## config.mk

```make
export PLATFORM = ihp-sg13g2
export DESIGN_NAME = jtsbaskt_sndlatch
export DESIGN_NICKNAME = d
export VERILOG_FILES = /design/src/rtl/jtsbaskt_sndlatch.sv
export SDC_FILE = /design/constraint.sdc
export NUM_CORES = 1
export LEC_CHECK = 0
export BUFFER_PORTS_ARGS = -buffer_cell sg13g2_buf_2
export CAP_MARGIN = 30
export CORE_MARGIN = 20
export CORE_UTILIZATION = 40
export CTS_CLUSTER_DIAMETER = 150
export DETAILED_ROUTE_END_ITERATION = 10
export PLACE_DENSITY = 0.72
export SLEW_MARGIN = 20
export SYNTH_ARGS = -nofsm -noshare
export SYNTH_HDL_FRONTEND = slang
export SYNTH_SLANG_ARGS = --single-unit
```

## constraint.sdc

```tcl
create_clock -name clk -period 2.55 [get_ports clk]
set_input_delay 0.51 -clock clk [delete_from_list [all_inputs] [get_ports clk]]
set_output_delay 0.51 -clock clk [all_outputs]
set_load 0.02 [all_outputs]
```

## src/rtl/jtsbaskt_sndlatch.sv

```systemverilog
// -----------------------------------------------------------------------------
// jtsbaskt_sndlatch
//
// Sound-side receiver for the main-to-sound command channel (clk24 domain).
// The main CPU writes command bytes (rising edge of m2s_data) and raises a
// "sound on" request (rising edge of m2s_irq). Command bytes are queued in a
// small FIFO; the sound CPU sees the head byte on snd_latch and pops it with
// snd_rd. The request drives an active-low IRQ that the sound CPU acknowledges.
//
// Ports:
//   clk          24 MHz system clock
//   rst_n        asynchronous active-low reset
//   main_dout    command byte from the main CPU data bus
//   m2s_data     latch chip select (level, rising edge = write)
//   m2s_irq      sound-on trigger (level, rising edge = IRQ request)
//   snd_cen      sound CPU clock enable, qualifies snd_rd and snd_irq_ack
//   snd_rd       sound CPU latch read strobe, pops the FIFO head
//   snd_irq_ack  sound CPU IRQ acknowledge
//   snd_latch    command byte presented to the sound CPU (registered)
//   snd_irqn     active-low IRQ to the sound CPU (registered)
//   fifo_cnt     number of stored entries, 0..2**AW
//   ovf          sticky: a write was dropped because the FIFO was full
//   irq_miss     sticky: a request arrived while one was already pending
//
// Handshake: there is no back-pressure toward the main CPU. A write edge is
// accepted whenever the FIFO has room at that clock (a same-clock pop of a
// full FIFO counts as room); otherwise it is dropped and flagged in ovf.
// A pop (snd_cen & snd_rd) on an empty FIFO is ignored.
// -----------------------------------------------------------------------------
module jtsbaskt_sndlatch #(
    parameter int AW = 2
) (
    input  logic          clk,
    input  logic          rst_n,
    input  logic [7:0]    main_dout,
    input  logic          m2s_data,
    input  logic          m2s_irq,
    input  logic          snd_cen,
    input  logic          snd_rd,
    input  logic          snd_irq_ack,
    output logic [7:0]    snd_latch,
    output logic          snd_irqn,
    output logic [AW:0]   fifo_cnt,
    output logic          ovf,
    output logic          irq_miss
);

    localparam int          DEPTH    = 1 << AW;
    localparam logic [AW:0] FULL_CNT = (AW+1)'(DEPTH);

    typedef enum logic {
        IRQ_IDLE = 1'b0,
        IRQ_PEND = 1'b1
    } irq_state_t;

    // ------------------------------------------------------------------
    // State
    // ------------------------------------------------------------------
    logic          m2s_data_l_q, m2s_data_l_d;
    logic          m2s_irq_l_q,  m2s_irq_l_d;
    logic [7:0]    mem_q [DEPTH];
    logic [AW-1:0] wr_ptr_q, wr_ptr_d;
    logic [AW-1:0] rd_ptr_q, rd_ptr_d;
    logic [AW:0]   cnt_q, cnt_d;
    logic [7:0]    latch_q, latch_d;
    logic          ovf_q, ovf_d;
    logic          irq_miss_q, irq_miss_d;
    irq_state_t    irq_state_q, irq_state_d;

    // ------------------------------------------------------------------
    // Events
    // ------------------------------------------------------------------
    logic wr, req, rd, ack;
    logic full, empty;
    logic push, pop;

    always_comb begin
        // History registers start at 0, so a level already high when reset
        // is released is seen as an edge on the first clock.
        wr    = m2s_data & ~m2s_data_l_q;
        req   = m2s_irq  & ~m2s_irq_l_q;
        rd    = snd_cen  & snd_rd;
        ack   = snd_cen  & snd_irq_ack;
        full  = (cnt_q == FULL_CNT);
        empty = (cnt_q == '0);
        // A full FIFO still accepts a write when the head leaves on the
        // same clock; an empty FIFO never pops, even alongside a write.
        push  = wr & (~full | rd);
        pop   = rd & ~empty;
    end

    // ------------------------------------------------------------------
    // FIFO / latch next state
    // ------------------------------------------------------------------
    always_comb begin
        m2s_data_l_d = m2s_data;
        m2s_irq_l_d  = m2s_irq;
        wr_ptr_d     = wr_ptr_q + AW'(push);
        rd_ptr_d     = rd_ptr_q + AW'(pop);
        ovf_d        = ovf_q | (wr & ~push);

        cnt_d = cnt_q;
        case ({push, pop})
            2'b10:   cnt_d = cnt_q + (AW+1)'(1);
            2'b01:   cnt_d = cnt_q - (AW+1)'(1);
            default: cnt_d = cnt_q;
        endcase

        // The latch follows the registered head, which places new data on
        // snd_latch one clock after the push (empty FIFO) or pop edge.
        latch_d = latch_q;
        if (!empty) begin
            latch_d = mem_q[rd_ptr_q];
        end
    end

    // ------------------------------------------------------------------
    // IRQ FSM next state
    // ------------------------------------------------------------------
    always_comb begin
        irq_state_d = irq_state_q;
        irq_miss_d  = irq_miss_q;
        case (irq_state_q)
            IRQ_IDLE: begin
                // An acknowledge with nothing pending is ignored.
                if (req) begin
                    irq_state_d = IRQ_PEND;
                end
            end
            IRQ_PEND: begin
                if (req) begin
                    // A request coinciding with the acknowledge re-arms the
                    // IRQ instead of being lost, so it is not a miss.
                    irq_state_d = IRQ_PEND;
                    if (!ack) begin
                        irq_miss_d = 1'b1;
                    end
                end else if (ack) begin
                    irq_state_d = IRQ_IDLE;
                end
            end
            default: begin
                irq_state_d = IRQ_IDLE;
            end
        endcase
    end

    // ------------------------------------------------------------------
    // Registers
    // ------------------------------------------------------------------
    always_ff @(posedge clk or negedge rst_n) begin
        if (!rst_n) begin
            m2s_data_l_q <= 1'b0;
            m2s_irq_l_q  <= 1'b0;
            wr_ptr_q     <= '0;
            rd_ptr_q     <= '0;
            cnt_q        <= '0;
            latch_q      <= 8'h00;
            ovf_q        <= 1'b0;
            irq_miss_q   <= 1'b0;
            irq_state_q  <= IRQ_IDLE;
        end else begin
            m2s_data_l_q <= m2s_data_l_d;
            m2s_irq_l_q  <= m2s_irq_l_d;
            wr_ptr_q     <= wr_ptr_d;
            rd_ptr_q     <= rd_ptr_d;
            cnt_q        <= cnt_d;
            latch_q      <= latch_d;
            ovf_q        <= ovf_d;
            irq_miss_q   <= irq_miss_d;
            irq_state_q  <= irq_state_d;
        end
    end

    // Storage needs no reset: contents are only observed through cnt_q.
    // When full with a same-clock pop, wr_ptr equals rd_ptr; the latch has
    // already sampled the old head, so overwriting it here is safe.
    always_ff @(posedge clk) begin
        if (push) begin
            mem_q[wr_ptr_q] <= main_dout;
        end
    end

    // ------------------------------------------------------------------
    // Outputs
    // ------------------------------------------------------------------
    assign snd_latch = latch_q;
    assign snd_irqn  = (irq_state_q == IRQ_IDLE);
    assign fifo_cnt  = cnt_q;
    assign ovf       = ovf_q;
    assign irq_miss  = irq_miss_q;

endmodule

```

==> out/qor.csv <==
metric,value,unit
post-CTS setup buffers,0,
CP max stage cell,buf_1,
Final Hold Viols,0,
crit path time final,1.379,ns
Initial Util,41.73,%
first-pass GRT wire length,9417,um
DRC,0,
crit start category,input pin,
Critical R2R Capture,mem_q[1][7],
Crit path largest cell delay,0.28,ns
hold buffers post-CTS,0,
drt pass-1 iters,4,
Post-Syn Area,4173,sq um
status,finished clean,
drt initial violations,79,
post-synthesis cell count,155,
vias,1363,
area grow syn2layout,14.26,%
maximum net fanout on the critical path,8,
CTS-repair resized insts,0,
Placed Instances,218,
Yosys reg bits,52,
Detail Route Metal3 WL,3066,um
largest net degree at the start of global routing,9,
number of buffers created by CTS,9,
Hold Crit Class,flop to flop,
Tapcell Cnt,0,
Worst EP required,2.68,ns
worst reg2reg setup slack,1.19,ns
Finished Layout Cells,231,
ANT cells,0,
Max-Cap Viols,0,
Clock Pin Slew Worst Setup and Hold Paths,0.05,ns
Setup crit end kind,flop,
Max IR drop VDD,6.183,mV
CTS tree,done,
worst hold start,irq_miss,
sequential area share after synthesis,61.04,%
critical path arrival,1.50,ns
crit share post-route,54.06,%
post-DP HPWL,4542,um
Register-to-Register Path Depth,5,
Clock Latency Late Sink,0.24,ns
final setup violation count,0,
Metal3 usage in global routing,8.047,%
Final Slew Violations,0,
Synth area leader,dfrbpq_1,
Top Usage Layer GRT,Metal2,
post-layout util,47.68,%
GRT overflow,0,
share of cells above drive strength 1,17.32,%
WP buf/inv,2,
Hold Path Depth,1,
Die Y-Extent,142.1,um
leak pwr,351.6,nW
# IOs,29,
design area,4768,sq um
pwr dens,593.0,nW/um^2
vias in the first global route,1447,
RSZ-0062 raised after global routing,no,
GP Congestion,0.4895,
Fmax,725.4,MHz
Synth Flop Type,dfrbpq_1,
yosys warns,1,
Metal4 routed WL,12,um
multi-input combinational cell area,1461,sq um
"count leader, synth",dfrbpq_1,
# H-tree levels,3,
max-fanout violation count,0,
register area,2547,sq um
DP Area,4616,sq um
Site Rows,26,
CP Class,input pin to flop,
"Avg Cell Area, Syn",26.92,sq um
overall routing resource usage,4.433,%
clock sink count,52,
Worst Skew,0.002363,ns
antenna violations before repair,0,
Worst Max-Slew Pin Slew,0.6199,ns
die width,142.1,um
nets@finish,244,
wl on Metal2,3054,um
global-route track usage on Metal4,0,%
Max Root-Sink Buffers,2,
vias per cell,5.900,
synth top area cells,"dfrbpq_1 61%, mux2_1 18%, mux4_1 7.3%, buf_4 1.4%, buf_8 1.1%",
fillers,569,
Rel. slew slack,75.28,%
Metal2 Use GR,9.866,%
Final ANT Viol Nets,0,
Yosys cell types,29,
post-DR wirelength/cell,26.55,um
cell family with most CP delay,simple AND/OR/NAND/NOR gates,
"wirelength, routed",6133,um
Yosys top cell area share,61.04,%
IO Port Bufs,28,
full die area,20200,sq um
hold endpoint,irq_miss,
critical path cell sequence,buf_2 > nand2_2 > nand3_1 > nand4_1 > buf_1 > mux2_1,
CORE AREA,10000,sq um
worst reg2reg startpoint,fifo_cnt[2],
setup_tns,0,ns
Synth top cells by count,"52 x dfrbpq_1, 41 x mux2_1, 8 x mux4_1",
Root Buffer,buf_4,
where the power goes:
group          switching, mW  internal [mW]  total, mW
Sequential             0.146           1.61       1.76
Combinational          0.286          0.475      0.761
Clock                  0.172          0.135      0.307
per-stage QoR:
step	power [mW]	setup slack (ns)	hold WS (ns)
after floorplan	2.355	1.282	0.2808
after global placement	2.528	0.9843	0.2717
after detailed placement	2.544	0.9264	0.2771
after CTS	2.855	1.172	0.2903
after global routing	2.950	1.069	0.2973
final	2.827	1.171	0.2872
flip-flops by register name (all words and copies together) (netlist names):
name	cells
fifo_cnt	3
irq_miss	1
irq_state_q	1
m2s_data_l_q	1
m2s_irq_l_q	1
mem_q	32
ovf	1
rd_ptr_q	2
snd_latch	8
wr_ptr_q	2
metal layers:
metal | part of all wire [%] | vias to the layer above
Metal4 | 0.20 | 0
Metal5 | 0 | -
Metal1 | - | 731
Metal2 | 50 | 626
Metal3 | 50 | 6
worst max-delay path by stage:
stage | from | endpoint | slack [ns] | cells past startpoint
2_1_floorplan | snd_rd | mem_q[0][0] | 1.28 | 6
3_3_place_gp | snd_cen | mem_q[1][7] | 0.98 | 6
3_5_place_dp | snd_cen | mem_q[1][7] | 0.93 | 6
4_1_cts | fifo_cnt[1] | snd_latch[3] | 1.17 | 3
5_1_grt | fifo_cnt[2] | mem_q[1][4] | 1.07 | 5
6_report | snd_cen | mem_q[1][7] | 1.17 | 6
placed cells by master (no fill, tap or decap), types with 8 or more instances in the layout:
master,instances
buf_4,9
inv_1,9
mux2_1,41
mux4_1,8
tiehi,32
buf_2,28
dfrbpq_1,52
buf_1,13
kinds of logic after synthesis:
logic type / count (synthesis) / share of synthesized area (%)
flops: 52 / 61.04
mux: 49 / 25.13
simple gates: 24 / 5.522
buf+inv: 14 / 3.783
compound gates: 11 / 2.957
xor+xnor: 4 / 1.391
other cells: 1 / 0.1739
cell type report:
| class | count | area share [%] |
|---|---|---|
| clock buffer | 9 | 2.740 |
| tie | 32 | 4.871 |
| inverter | 5 | 0.5708 |
| multi-input combinational | 88 | 30.63 |
| sequential | 52 | 53.42 |
| timing repair buffer | 41 | 7.306 |
| clock inverter | 4 | 0.4566 |
worst reg2reg max path: stages, from the launching register on:
cell	delay, ns
dfrbpq_1	0.19
buf_1	0.16
nand3_1	0.27
nand4_1	0.11
buf_1	0.28
mux2_1	0.23
Note: power is estimated with default switching activity, not from simulation.
